### config.mk
export PLATFORM = ihp-sg13g2
export DESIGN_NAME = window_serializer
export DESIGN_NICKNAME = d
export VERILOG_FILES = /design/src/rtl/window_serializer.sv
export SDC_FILE = /design/constraint.sdc
export NUM_CORES = 1
export LEC_CHECK = 0
export ABC_CLOCK_PERIOD_IN_PS = 1300
export BUFFER_PORTS_ARGS = -buffer_cell sg13g2_buf_2
export CAP_MARGIN = 20
export CORE_UTILIZATION = 50
export DETAILED_ROUTE_END_ITERATION = 7
export GPL_ROUTABILITY_DRIVEN = 0
export PLACE_DENSITY = 0.74
export RECOVER_POWER = 100
export SYNTH_ARGS = -nofsm -noshare
export SYNTH_HDL_FRONTEND = slang
export SYNTH_SLANG_ARGS = --single-unit
### constraint.sdc
create_clock -name clk -period 1.3 [get_ports clk]
set_input_delay 0.325 -clock clk [delete_from_list [all_inputs] [get_ports clk]]
set_output_delay 0.325 -clock clk [all_outputs]
set_load 0.005 [all_outputs]
### src/rtl/window_serializer.sv
// Window FIFO plus shift-register serializer feeding one element per cycle to a MAC.
// Optional sticky drop flag on oOverflow is built only when WINSER_OVF_EN is defined.
module window_serializer #(
    parameter int DATA_WIDTH = 16,
    parameter int F          = 3,
    parameter int DEPTH      = 4
) (
    input  logic                        clk,
    input  logic                        rst_n,
    input  logic                        iValid,
    input  logic [DATA_WIDTH*F*F-1:0]   iData,
    output logic                        iReady,
    output logic                        oValid,
    input  logic                        oReady,
    output logic [DATA_WIDTH-1:0]       oData,
    output logic [$clog2(F*F)-1:0]      oIndex,
    output logic                        oLast,
    output logic                        oOverflow
);

    localparam int N  = F * F;
    localparam int WW = DATA_WIDTH * N;
    localparam int AW = $clog2(DEPTH);
    localparam int IW = $clog2(N);
    localparam logic [IW-1:0] LASTIDX = IW'(N - 1);

    typedef enum logic {IDLE, SEND} state_t;

    state_t          state, stateNext;
    logic [WW-1:0]   mem [DEPTH];
    logic [AW:0]     wrPtr, rdPtr;
    logic [WW-1:0]   shiftReg;
    logic [IW-1:0]   idx;
    logic            full, empty, push, pop, shift;

    assign full  = (wrPtr[AW-1:0] == rdPtr[AW-1:0]) && (wrPtr[AW] != rdPtr[AW]);
    assign empty = (wrPtr == rdPtr);
    assign push  = iValid && !full;

    always_comb begin
        stateNext = state;
        pop       = 1'b0;
        shift     = 1'b0;
        unique case (state)
            IDLE: begin
                if (!empty) begin
                    pop       = 1'b1;
                    stateNext = SEND;
                end
            end
            SEND: begin
                if (oReady) begin
                    if (idx != LASTIDX) begin
                        shift = 1'b1;
                    end else if (!empty) begin
                        pop = 1'b1;
                    end else begin
                        stateNext = IDLE;
                    end
                end
            end
            default: stateNext = IDLE;
        endcase
    end

    always_ff @(posedge clk or negedge rst_n) begin
        if (!rst_n) begin
            state    <= IDLE;
            wrPtr    <= '0;
            rdPtr    <= '0;
            shiftReg <= '0;
            idx      <= '0;
        end else begin
            state <= stateNext;
            if (push) wrPtr <= wrPtr + 1'b1;
            if (pop) begin
                rdPtr    <= rdPtr + 1'b1;
                shiftReg <= mem[rdPtr[AW-1:0]];
                idx      <= '0;
            end else if (shift) begin
                shiftReg <= {shiftReg[WW-DATA_WIDTH-1:0], {DATA_WIDTH{1'b0}}};
                idx      <= idx + IW'(1);
            end else if (stateNext == IDLE) begin
                shiftReg <= '0;
                idx      <= '0;
            end
        end
    end

    // Storage needs no reset; pointers define what is valid.
    always_ff @(posedge clk) begin
        if (push) mem[wrPtr[AW-1:0]] <= iData;
    end

    assign iReady = !full;
    assign oValid = (state == SEND);
    assign oData  = (state == SEND) ? shiftReg[WW-1 -: DATA_WIDTH] : '0;
    assign oIndex = (state == SEND) ? idx : '0;
    assign oLast  = (state == SEND) && (idx == LASTIDX);

`ifdef WINSER_OVF_EN
    logic ovf;

    always_ff @(posedge clk or negedge rst_n) begin
        if (!rst_n) begin
            ovf <= 1'b0;
        end else if (iValid && full) begin
            ovf <= 1'b1;
        end
    end

    assign oOverflow = ovf;
`else
    assign oOverflow = 1'b0;
`endif

endmodule

# [Word-level counts from Yosys, hierarchy flattened]
# Memory sizes are Yosys's and may differ from the RTL's.
# Cells that the tools add are included.
[totals] n_memories=1 in_bits=148 mem_bits_rw=576 out_inout_bits=24 regBits=155
[classes] n_reduce_logical=4 muxes=20 eq_ne=6 addsub=3 bitwise_logic=1
[memory_table] name="mem" depth=4 width=144 rd=1 rd_clocked_by_memory_dff=0 wr=1 line_no="30" source="logic [WW-1:0] mem [DEPTH];"
[op_table] op="$mux 144" count=3
[op_table] op="$mux 16" count=1
[op_table] op="$mux 4" count=4
[op_table] op="$mux 1" count=10
[op_table] op="$add 3x1->3 const B" count=2
[op_table] op="$add 4x1->4 const B" count=1
[op_table] op="$eq 4x4->1 const B" count=1
[op_table] op="$ne 4x4->1 const B" count=1
[op_table] op="$pmux 1 s2" count=2
[op_table] op="$eq 3x3->1" count=1
[op_table] op="$logic_and 1x1->1" count=3
[op_table] op="$ne 3x1->1 const B" count=1
[op_table] op="$eq 2x2->1" count=1
[op_table] op="$logic_not 1->1" count=1
[op_table] op="$ne 1x1->1" count=1
[op_table] op="$not 1->1" count=1

# [Longest topological paths before layout]
# Gate-level depths: netlist of the first run.
[depth] ltp_word=8 depth_mapped=9 depth_no_buf=4

# [Worst setup path after synthesis of the first run]
# OpenSTA, ideal clock, no wires.
[synth_timing] path_kind="register to register" start="register rdPtr[0]" end="register shiftReg[10]" path_stages_with_launch=6 path_slack_ps=23 arrival_time_ps=1158 setup_time_ps=119 required_ps=1181 path_buffers=3 path_cell_list="dfrbpq_1 > buf_4 > buf_4 > buf_1 > mux4_1 > a21o_1"
[synth_via] elab_chain_cells=6 word_cells_on_any_way=11 classes_between="eq/ne (2); mux (8); memory (1)"
[synth_rtl] item="start, declared" line_no="31" source="logic [AW:0] wrPtr, rdPtr;"
[synth_rtl] item="start signal, assigned" line_no="77" source="rdPtr <= rdPtr + 1'b1;"
[synth_rtl] item="$eq 3x3->1" line_no="37" source="assign empty = (wrPtr == rdPtr);"
[synth_rtl] item="$mux 1" line_no="46, 55"
[synth_rtl] item="$mux 1" line_no="53" source="if (idx != LASTIDX) begin"
[synth_rtl] item="$mux 1" line_no="52" source="if (oReady) begin"
[synth_rtl] item="$pmux 1 s2" line_no="44" source="unique case (state)"
[synth_rtl] item="$ne 3x1->1 (no line) / $mux 144 (equally long branches)"
[synth_rtl] item="end signal, assigned" line_no="78" source="shiftReg <= mem[rdPtr[AW-1:0]];"
[synth_rtl] item="end signal, assigned" line_no="81" source="shiftReg <= {shiftReg[WW-DATA_WIDTH-1:0], {DATA_WIDTH{1'b0}}};"
[synth_rtl] item="end, declared" line_no="32" source="logic [WW-1:0] shiftReg;"
# Several ways; a longest one is shown, not always the timed one.
# A chain may end at the register's enable or synchronous reset.

# [Worst setup path in the final report of the first run]
[layout_timing] start="register rdPtr[1]" end="memory mem[3][140] (netlist name)"
[layout_via] elab_chain_cells=6
[layout_rtl] item="$eq 2x2->1" line_no="36" source="assign full = (wrPtr[AW-1:0] == rdPtr[AW-1:0]) && (wrPtr[AW] != rdPtr[AW]);"
[layout_rtl] item="$logic_and 1x1->1" line_no="36"
[layout_rtl] item="$logic_not 1->1" line_no="38" source="assign push = iValid && !full;"
[layout_rtl] item="$logic_and 1x1->1" line_no="38"
[layout_rtl] item="$mux 1" line_no="92" source="if (push) mem[wrPtr[AW-1:0]] <= iData;"
[layout_rtl] item="$mux 1 (not written as such)" line_no="92"
[layout_rtl] item="end, declared" line_no="30"
# Every way passes these cells.

==> results of run 1 <==
## registers in the layout, summed over array words and instances, names as in the netlist
| signal | count |
|---|---|
| mem | 576 |
| idx | 4 |
| rdPtr | 3 |
| wrPtr | 3 |
| shiftReg | 144 |
| oValid | 1 |
## layout make-up
class,instances,area share (%)
Multi-Input combinational cell,1104,26.5
Inverter,132,0.951
Tie cell,577,5.43
Timing Repair Buffer,604,14.0
Clock buffer,114,6.71
Sequential cell,731,46.5
## logic make-up (layout without fill, tap and decap cells)
logic type	after synthesis	after routing	synth area share (%)
DFF	731	731	60.2
muxes	721	721	26.8
buffers and inverters	320	850	5.45
AOI/OAI and AO/OA	267	267	5.68
and+or+nand+nor	106	106	1.51
xor gates and xnor gates	10	10	0.244
other	2	577	0.0244
## report_power, final
group | switching, mW | internal, mW
clock network | 6.62 | 12.7
logic | 10.6 | 18.4
registers | 3.55 | 44.5
total | 20.8 | 75.7
## cell usage after synthesis
master	n
and4_1	1
o21ai_1	4
a21o_1	16
a22oi_1	113
nand2_1	24
and2_1	23
a21oi_1	6
buf_2	32
nand3_1	2
nand2b_1	8
nor2b_1	4
and3_1	1
xor2_1	5
tiehi	1
nor3_1	5
tielo	1
nor2_2	1
xnor2_1	5
inv_1	132
buf_8	62
buf_1	82
nand3b_1	1
nor2_1	34
buf_4	12
dfrbpq_1	731
nor4_2	2
a221oi_1	128
mux2_1	577
mux4_1	144
## metal layers
metal	vias to the layer above	share of wire [%]
Metal1	10446	-
Metal2	9923	54
Metal3	414	43
Metal4	4	2.6
Metal5	-	0.010
## worst paths after layout
| path | start | to | cells past startpoint |
|---|---|---|---|
| setup reg to reg | rdPtr[1]$_DFFE_PN0P_ | mem[3][140]$_DFFE_PP_ | 9 |
| setup / recovery | rdPtr[1]$_DFFE_PN0P_ | mem[3][140]$_DFFE_PP_ | 9 |
| hold reg to reg | shiftReg[11]$_DFFE_PN0P_ | shiftReg[27]$_DFFE_PN0P_ | 2 |
| max in group asynchronous | rst_n | shiftReg[135]$_DFFE_PN0P_ | 4 |
| min in group asynchronous | rst_n | shiftReg[40]$_DFFE_PN0P_ | 1 |
| hold / removal | iData[122] | mem[3][122]$_DFFE_PP_ | 2 |
## worst reg2reg max path, stage by stage, from the launching register on
cell and delay [ns]:
dfrbpq_2 0.20, xor2_1 0.15, nor3_2 0.09, buf_8 0.10, buf_1 0.08, nor3_2 0.16, buf_2 0.16, buf_8 0.10
buf_1 0.10, mux2_1 0.17
## timing repair
action / 4_1_cts / 5_1_grt
setup buffers: 50 / 38
setup endpoints to repair: 490 / 712
resized for setup: 222 / 121
pin swaps: 18 / 25
## metrics by stage
stage | worst slack (ns) | area [µm²] | util [%]
after floorplan | 0.0234 | 63600 | -
after detailed placement | -0.229 | 67800 | 57.9
after CTS | -0.140 | 75700 | 64.7
final | -0.124 | 77100 | 65.9
after global routing | -0.192 | 77100 | 65.9
after global placement | -0.189 | 67800 | 57.9
==> impl_metrics.csv, run 1 <==
group,metric,value,unit
power,p_per_area,1250,mW/mm²
worst_setup_path,critical-path-max-stage-delay,0.20,ns
worst_setup_path,crit_path_max_fanout,7,
grt,top_usage_layer,"Metal2",
synthesis,netlist_top_cells_area,"dfrbpq_1, mux2_1, mux4_1",
worst_setup_path,required,1.52,ns
timing,finalCritPeriodShare,110,%
timing,hold_violations,0,
final_layout,n_fill_cell,4879,
detailed_routing,routedLengthmetal2,64600,µm
final_layout,mostFrequentLayoutCells,"dfrbpq_1, mux2_1, tiehi, buf_16, buf_2",
worst_setup_path,reg2reg_slack,-0.12,ns
final_layout,register_area,0.0358,mm²
grt,grt_use_total,10.5,%
grt,use_metal3,16.5,%
detailed_routing,dr.pass1.iters,5,
final_layout,diodes,0,
synthesis,syn-cell-area,0.0594,mm²
timing,drv_fanout,1,
timing,drv_slew,0,
detailed_routing,route.metal3.wl,51000,µm
cts,clk_latency,0.35,ns
floorplanning,chipWidth,380,µm
floorplanning,initial_core_util,50.8,%
cts,clk_pin_slew,0.02,ns
timing,finClkSkew,0.00925,ns
timing,worst_pin_slew,0.274,ns
timing,whs,0.191,ns
detailed_routing,vias,20787,
timing,period_minus_slack,1.42,ns
floorplanning,row_count,90,
outcome,run_status,"finished, violations left",
grt,grt-ovfl-total,0,
floorplanning,core_area,0.117,mm²
synthesis,synth.distinct_cells,29,
power,p_total,96.5,mW
worst_setup_path,critical_path.top_delay_family,"buffers and inverters",
placed_design,dp_hpwl,87200,µm
detailed_routing,drc_errors,0,
grt,grt_start_max_net_pins,17,
detailed_routing,first_iter_violations,1312,
floorplanning,die_y,380,µm
timing,setup_tns,-36.34,ns
synthesis,synth.largest_area_cell,"dfrbpq_1",
grt,grt_pass1_vias,22672,
worst_setup_path,cp.buffers_inverters,5,
timing,slew_headroom,89.1,%
final_layout,layout_commonest_cell,"dfrbpq_1",
synthesis,synth_cells,2157,
cts,clock-sinks,731,
cts,cts_buffers,109,
grt,grt_pass1_wl,176000,µm
job,cap_violations,0,
worst_hold_path,hold_class,"input port to flip-flop",
placed_design,dp.cells,3075,
detailed_routing,avgRoutedWirePerCell,36.4,µm
synthesis,yosysWarnings,1,
floorplanning,die_area,0.144,mm²
timing,setup_viol,609,
power,irDropWorstVdd,18800,µV
detailed_routing,ant_nets,0,
worst_setup_path,arrival,1.65,ns
final_layout,multi_input_area,0.0204,mm²
synthesis,yosys_register_bits,731,
final_layout,layout.cells.non_filler,3262,
timing,grt_setup_unrepaired,"true",
final_layout,drive_gt1_share,18.5,%
detailed_routing,routed_wl,119000,µm
worst_setup_path,endpoint_kind,"flip-flop",
cts,cts_tree,"built",
cts,cts_buffer_depth,3,
detailed_routing,viasPerCell,6.37,
outcome,violations,"fanout limit, setup timing",
grt,antenna_found_initial,0,
synthesis,synth_top_area_share,60.2,%
final_layout,area_growth,29.7,%
worst_setup_path,crit_type,"flip-flop to flip-flop",
grt,metal4_usage,0.102,%
final_layout,nets,3407,
worst_setup_path,start_kind,"flip-flop",
cts,htree_num_levels,4,
cts,cts_root_buf,"buf_16",
cts,ctsHoldBuffers,0,
floorplanning,n_tap_cell,0,
power,p_leak,3280,nW
timing,fin_ws,-0.124,ns
worst_setup_path,critical_path.cell_chain,"xor2_1 > nor3_2 > buf_8 > buf_1 > nor3_2 > buf_2 > buf_8 > buf_1 > mux2_1",
worst_setup_path,slowest_stage,"dfrbpq_2",
timing,max_freq,702,MHz
detailed_routing,wl_metal4,3050,µm
floorplanning,ios,172,
placed_design,place.port_buffers,170,
synthesis,synth_area_per_cell,27.6,µm²
synthesis,synth_seq_area_share,60.2,%
grt,grtUsagemetal2,26.4,%
Power figures use the tool's default switching activity.
==> inputs of run 2 (changes only) <==
--- a/config.mk
+++ b/config.mk
@@ -11,8 +11,11 @@
 export CORE_UTILIZATION = 50
 export DETAILED_ROUTE_END_ITERATION = 7
 export GPL_ROUTABILITY_DRIVEN = 0
+export MAX_ROUTING_LAYER = Metal4
 export PLACE_DENSITY = 0.74
 export RECOVER_POWER = 100
+export SETUP_SLACK_MARGIN = 0.3
+export SLEW_MARGIN = 20
 export SYNTH_ARGS = -nofsm -noshare
 export SYNTH_HDL_FRONTEND = slang
 export SYNTH_SLANG_ARGS = --single-unit
==> impl_metrics.csv, run 2 (synthesis gave the netlist of run 1 again) <==
group,metric,value,unit
cts,htree_num_levels,4,
timing,period_minus_slack,1.56,ns
floorplanning,initial_core_util,50.8,%
power,p_sw,20.9,mW
timing,slew_headroom,89.4,%
final_layout,layout.cells.non_filler,3330,
detailed_routing,routed_wl,118000,µm
worst_setup_path,crit_path_max_fanout,7,
placed_design,dp.cells,3102,
power,irDropWorstVdd,32700,µV
worst_setup_path,required,1.52,ns
cts,cts_buffer_depth,3,
timing,hold_violations,0,
placed_design,place.port_buffers,170,
timing,finClkSkew,0.0140,ns
timing,setup_tns,-82.51,ns
floorplanning,ios,172,
cts,cts_tree,"built",
placed_design,dp_slack,-0.251,ns
grt,antenna_found_initial,0,
final_layout,mostFrequentLayoutCells,"dfrbpq_1, mux2_1, tiehi, buf_16, buf_2",
timing,worst_pin_slew,0.267,ns
power,p_total,97.6,mW
detailed_routing,vias,20994,
grt,grt_pass1_vias,22272,
final_layout,drive_gt1_share,18.5,%
final_layout,diodes,0,
cts,cts_root_buf,"buf_16",
power,seqPwrFrac,49.2,%
timing,whs,0.189,ns
detailed_routing,viasPerCell,6.30,
outcome,violations,"fanout limit, setup timing",
timing,setup_viol,662,
grt,grt_pass1_wl,173000,µm
power,swShare,21.4,%
worst_hold_path,hold_class,"input port to flip-flop",
worst_setup_path,endpoint_kind,"flip-flop",
power,p_leak,3250,nW
floorplanning,row_count,90,
job,cap_violations,0,
worst_setup_path,crit_type,"flip-flop to flip-flop",
timing,finalCritPeriodShare,120,%
timing,drv_slew,0,
final_layout,stdcell_area,0.0783,mm²
floorplanning,chipWidth,380,µm
floorplanning,die_area,0.144,mm²
detailed_routing,first_iter_violations,1320,
cts,clk_pin_slew,0.02,ns
timing,grt_setup_unrepaired,"true",
grt,grt-ovfl-total,0,
cts,clk_latency,0.35,ns
timing,drv_fanout,1,
timing,fin_ws,-0.263,ns
detailed_routing,drc_errors,0,
worst_setup_path,start_kind,"flip-flop",
outcome,run_status,"finished, violations left",
final_layout,area_growth,31.7,%
worst_setup_path,arrival,1.79,ns
power,comb_power_share,31.0,%
power,clkPwrFrac,19.7,%
final_layout,final_util,66.9,%
placed_design,dp_hpwl,86800,µm
final_layout,nets,3475,
power,p_int,76.7,mW
placed_design,placed_area,0.0683,mm²
floorplanning,n_tap_cell,0,
detailed_routing,ant_nets,0,
detailed_routing,dr.pass1.iters,5,
grt,grt_start_max_net_pins,17,
cts,cts_buffers,109,
final_layout,largest_reg_flops,576,
detailed_routing,avgRoutedWirePerCell,35.4,µm
floorplanning,core_area,0.117,mm²
timing,max_freq,640,MHz
cts,clock-sinks,731,
cts,ctsHoldBuffers,0,
final_layout,layout_commonest_cell,"dfrbpq_1",
floorplanning,die_y,380,µm
grt,grt_use_total,14.1,%
power,p_per_area,1250,mW/mm²
-- run 2: cell types whose count changed in the layout (fill, tap and decap cells not counted), sizes merged --
cell | before | now
buf | 718 | 786
-- run 2: area by class of cell --
| cell class | instances | area, µm² |
|---|---|---|
| fill | 4693 | 38800 |
| clock buffer | 114 | 5170 |
| inverter | 132 | 731 |
| timing repair buffer | 672 | 12000 |
| tie | 577 | 4190 |
| sequential | 731 | 35800 |
| multi-input combinational | 1104 | 20400 |
-- run 2: timing repair --
action / CTS / global route
gates resized for setup: 175 / 133
pin swaps: 9 / 23
endpoints found under the hold margin: 0 / 0
cloned: 0 / 0
setup buffers: 44 / 70
setup endpoints to repair: 749 / 750
-- run 2: worst max-delay path, stage by stage (launching register included) --
cell and delay, ns:
dfrbpq_2 0.21, xor2_1 0.15, nor3_2 0.06, buf_2 0.10, buf_8 0.09, buf_8 0.07
nor3_2 0.17, buf_8 0.14, buf_16 0.09, buf_16 0.07, buf_16 0.06, buf_16 0.07
mux2_1 0.16
-- run 2: path summary, 6_finish.rpt --
path	start	end	slack, ns	depth (start not counted)
max in group asynchronous	rst_n	shiftReg[78]$_DFFE_PN0P_	0.23	4
min in group asynchronous	rst_n	shiftReg[121]$_DFFE_PN0P_	0.45	2
hold reg to reg	shiftReg[6]$_DFFE_PN0P_	shiftReg[22]$_DFFE_PN0P_	0.30	2
setup reg to reg	rdPtr[0]$_DFFE_PN0P_	mem[1][102]$_DFFE_PP_	-0.26	12
setup / recovery	rdPtr[0]$_DFFE_PN0P_	mem[1][102]$_DFFE_PP_	-0.26	12
hold / removal	iData[44]	mem[2][44]$_DFFE_PP_	0.19	2
-- run 2: routing by layer --
metal / global-route usage (%) / up-vias / routed length [µm]
Metal1: - / 10594 / -
Metal2: 26.3 / 9900 / 65100
Metal3: 15.6 / 500 / 48900
Metal4: 0.290 / 0 / 3980
Metal5: - / - / 0
-- run 2: power groups by stage --
stage	registers [mW]	clock network (mW)	logic, mW
2_1_floorplan	46.7	0	18.9
3_3_place_gp	47.7	0	24.9
3_5_place_dp	48.2	0	25.5
4_1_cts	48.0	19.4	27.6
5_1_grt	48.8	20.2	32.0
6_report	48.1	19.2	30.3
==> inputs of run 3 (changes only) <==
--- a/config.mk
+++ b/config.mk
@@ -10,7 +10,7 @@
 export CAP_MARGIN = 20
 export CORE_UTILIZATION = 50
 export DETAILED_ROUTE_END_ITERATION = 7
-export GPL_ROUTABILITY_DRIVEN = 0
+export GPL_ROUTABILITY_DRIVEN = 1
 export MAX_ROUTING_LAYER = Metal4
 export PLACE_DENSITY = 0.74
 export RECOVER_POWER = 100
==> constraint.sdc (replaced) <==
create_clock -name clk -period 1.3 [get_ports clk]
set_input_delay 0.325 -clock clk [delete_from_list [all_inputs] [get_ports clk]]
set_output_delay 0.325 -clock clk [all_outputs]
set_load 0.01 [all_outputs]
==> impl_metrics.csv, run 3 (synthesis gave the netlist of run 1 again) <==
group,metric,value,unit
outcome,run_status,"finished, violations left",
outcome,violations,"fanout limit, setup timing",
grt,grt_start_max_net_pins,17,
power,p_total,94.3,mW
detailed_routing,viasPerCell,6.26,
final_layout,layout_commonest_cell,"dfrbpq_1",
cts,cts_buffer_depth,3,
job,cap_violations,0,
cts,clock-sinks,731,
worst_setup_path,crit_path_max_fanout,8,
power,p_per_area,1260,mW/mm²
floorplanning,die_area,0.144,mm²
timing,hold_violations,0,
worst_setup_path,start_kind,"flip-flop",
detailed_routing,vias,20253,
detailed_routing,ant_nets,0,
placed_design,dp_hpwl,87800,µm
timing,finalCritPeriodShare,115,%
worst_hold_path,whs_endpoint,"mem[0][114]$_DFFE_PP_",
worst_setup_path,worst-r2r-cell-count,10,
timing,fin_ws,-0.194,ns
worst_setup_path,r2r_start,"rdPtr[0]$_DFFE_PN0P_",
placed_design,place.port_buffers,170,
worst_hold_path,hold_class,"input port to flip-flop",
grt,grt_pass1_wl,172000,µm
power,irDropWorstVdd,29900,µV
timing,slew_headroom,88.0,%
grt,antenna_found_initial,0,
power,clkPwrFrac,20.5,%
detailed_routing,routed_wl,115000,µm
floorplanning,n_tap_cell,0,
cts,cts_tree,"built",
cts,clk_latency,0.35,ns
final_layout,drive_gt1_share,17.2,%
timing,period_minus_slack,1.49,ns
floorplanning,row_count,90,
cts,cts_buffers,109,
worst_setup_path,arrival,1.71,ns
floorplanning,chipWidth,380,µm
timing,max_freq,669,MHz
final_layout,multi_input_area,0.0204,mm²
timing,grt_setup_unrepaired,"true",
timing,whs,0.191,ns
final_layout,n_fill_cell,5059,
placed_design,gp_congestion,0.601,
detailed_routing,routedLengthmetal2,63100,µm
final_layout,register_area,0.0358,mm²
final_layout,mostFrequentLayoutCells,"dfrbpq_1, mux2_1, tiehi, buf_2, buf_16",
final_layout,final_util,64.1,%
worst_setup_path,required,1.51,ns
worst_setup_path,endpoint_kind,"flip-flop",
detailed_routing,drc_errors,0,
cts,cts_root_buf,"buf_16",
detailed_routing,route.metal3.wl,49400,µm
final_layout,nets,3382,
final_layout,area_growth,26.3,%
cts,htree_num_levels,4,
power,comb_power_share,28.6,%
detailed_routing,avgRoutedWirePerCell,35.6,µm
floorplanning,die_y,380,µm
timing,worst_pin_slew,0.302,ns
placed_design,dp_slack,-0.189,ns
power,p_leak,3330,nW
floorplanning,core_area,0.117,mm²
timing,drv_slew,0,
timing,finClkSkew,0.0185,ns
power,seqPwrFrac,51.0,%
worst_hold_path,hold_start,"iData[114]",
worst_hold_path,hold_depth,2,
placed_design,placed_area,0.0678,mm²
grt,grt_use_total,14.1,%
detailed_routing,first_iter_violations,1150,
grt,grt_pass1_vias,22323,
worst_setup_path,timing.rr.end,"shiftReg[125]$_DFFE_PN0P_",
detailed_routing,dr.pass1.iters,5,
worst_setup_path,reg2reg_slack,-0.19,ns
final_layout,largest_reg_flops,576,
final_layout,stdcell_area,0.0751,mm²
worst_setup_path,crit_type,"flip-flop to flip-flop",
detailed_routing,wl_metal4,2820,µm
final_layout,diodes,0,
timing,setup_viol,613,
power,p_int,73.9,mW
cts,clk_pin_slew,0.02,ns
floorplanning,ios,172,
floorplanning,initial_core_util,50.8,%
power,p_sw,20.3,mW
grt,grt-ovfl-total,0,
power,swShare,21.6,%
timing,drv_fanout,1,
==> run 3: cell count changes in the layout (fill, tap and decap cells not counted), sizes merged <==
cell  change
buf      -93
==> run 3: power by group through the flow <==
stage	Sequential (mW)	Combinational, mW	Clock, mW
2_1_floorplan	46.7	18.9	0
3_3_place_gp	47.7	24.2	0
3_5_place_dp	48.3	24.7	0
4_1_cts	48.0	25.6	19.4
5_1_grt	48.8	28.6	20.2
6_report	48.0	26.9	19.3
==> run 3: layer usage <==
layer   share of wire [%]  track usage (%)
Metal5                  0                -
Metal3                 43             16.2
Metal4                2.4            0.253
Metal2                 55             25.4
==> run 3: what timing repair did <==
item / CTS / global route
hold buffers: 0 / 0
setup endpoints to repair: 748 / 749
gates resized for setup: 93 / 103
cloned: 0 / 0
hold endpoints to repair: 0 / 0
setup buffers: 20 / 11
pin swaps: 5 / 10
==> run 3: how the worst max path moves through the flow <==
stage / startpoint / to / slack [ns] / cells past startpoint
final: rdPtr[0]$_DFFE_PN0P_ / shiftReg[125]$_DFFE_PN0P_ / -0.19 / 10
after global placement: iValid / mem[0][49]$_DFFE_PP_ / -0.18 / 7
after detailed placement: iValid / mem[0][51]$_DFFE_PP_ / -0.19 / 7
after floorplan: wrPtr[0]$_DFFE_PN0P_ / mem[0][103]$_DFFE_PP_ / 0.08 / 8
after global routing: rdPtr[0]$_DFFE_PN0P_ / shiftReg[51]$_DFFE_PN0P_ / -0.30 / 9
after CTS: wrPtr[1]$_DFFE_PN0P_ / iReady / -0.14 / 6
==> run 3: through the flow <==
step / setup TNS, ns / instances
after floorplan: 0 / 2732
after global placement: -53.60 / 3091
after CTS: -24.91 / 3226
final: -37.71 / 3237
after detailed placement: -59.64 / 3092
after global routing: -109.91 / 3237
==> run 3: worst max-delay path, stage by stage (launching register included) <==
cell and delay, ns:
dfrbpq_1 0.19, buf_2 0.24, xnor2_1 0.19, nand3b_1 0.15, buf_2 0.12, buf_8 0.08, buf_16 0.08, buf_1 0.07
buf_1 0.08, a22oi_1 0.09, a221oi_1 0.07
==> run 3: cell type report <==
cell class | count | share of cell area, %
multi-input combinational | 1104 | 27.2
clock buffer | 114 | 6.89
tie | 577 | 5.58
sequential | 731 | 47.7
inverter | 132 | 0.974
timing repair buffer | 579 | 11.7
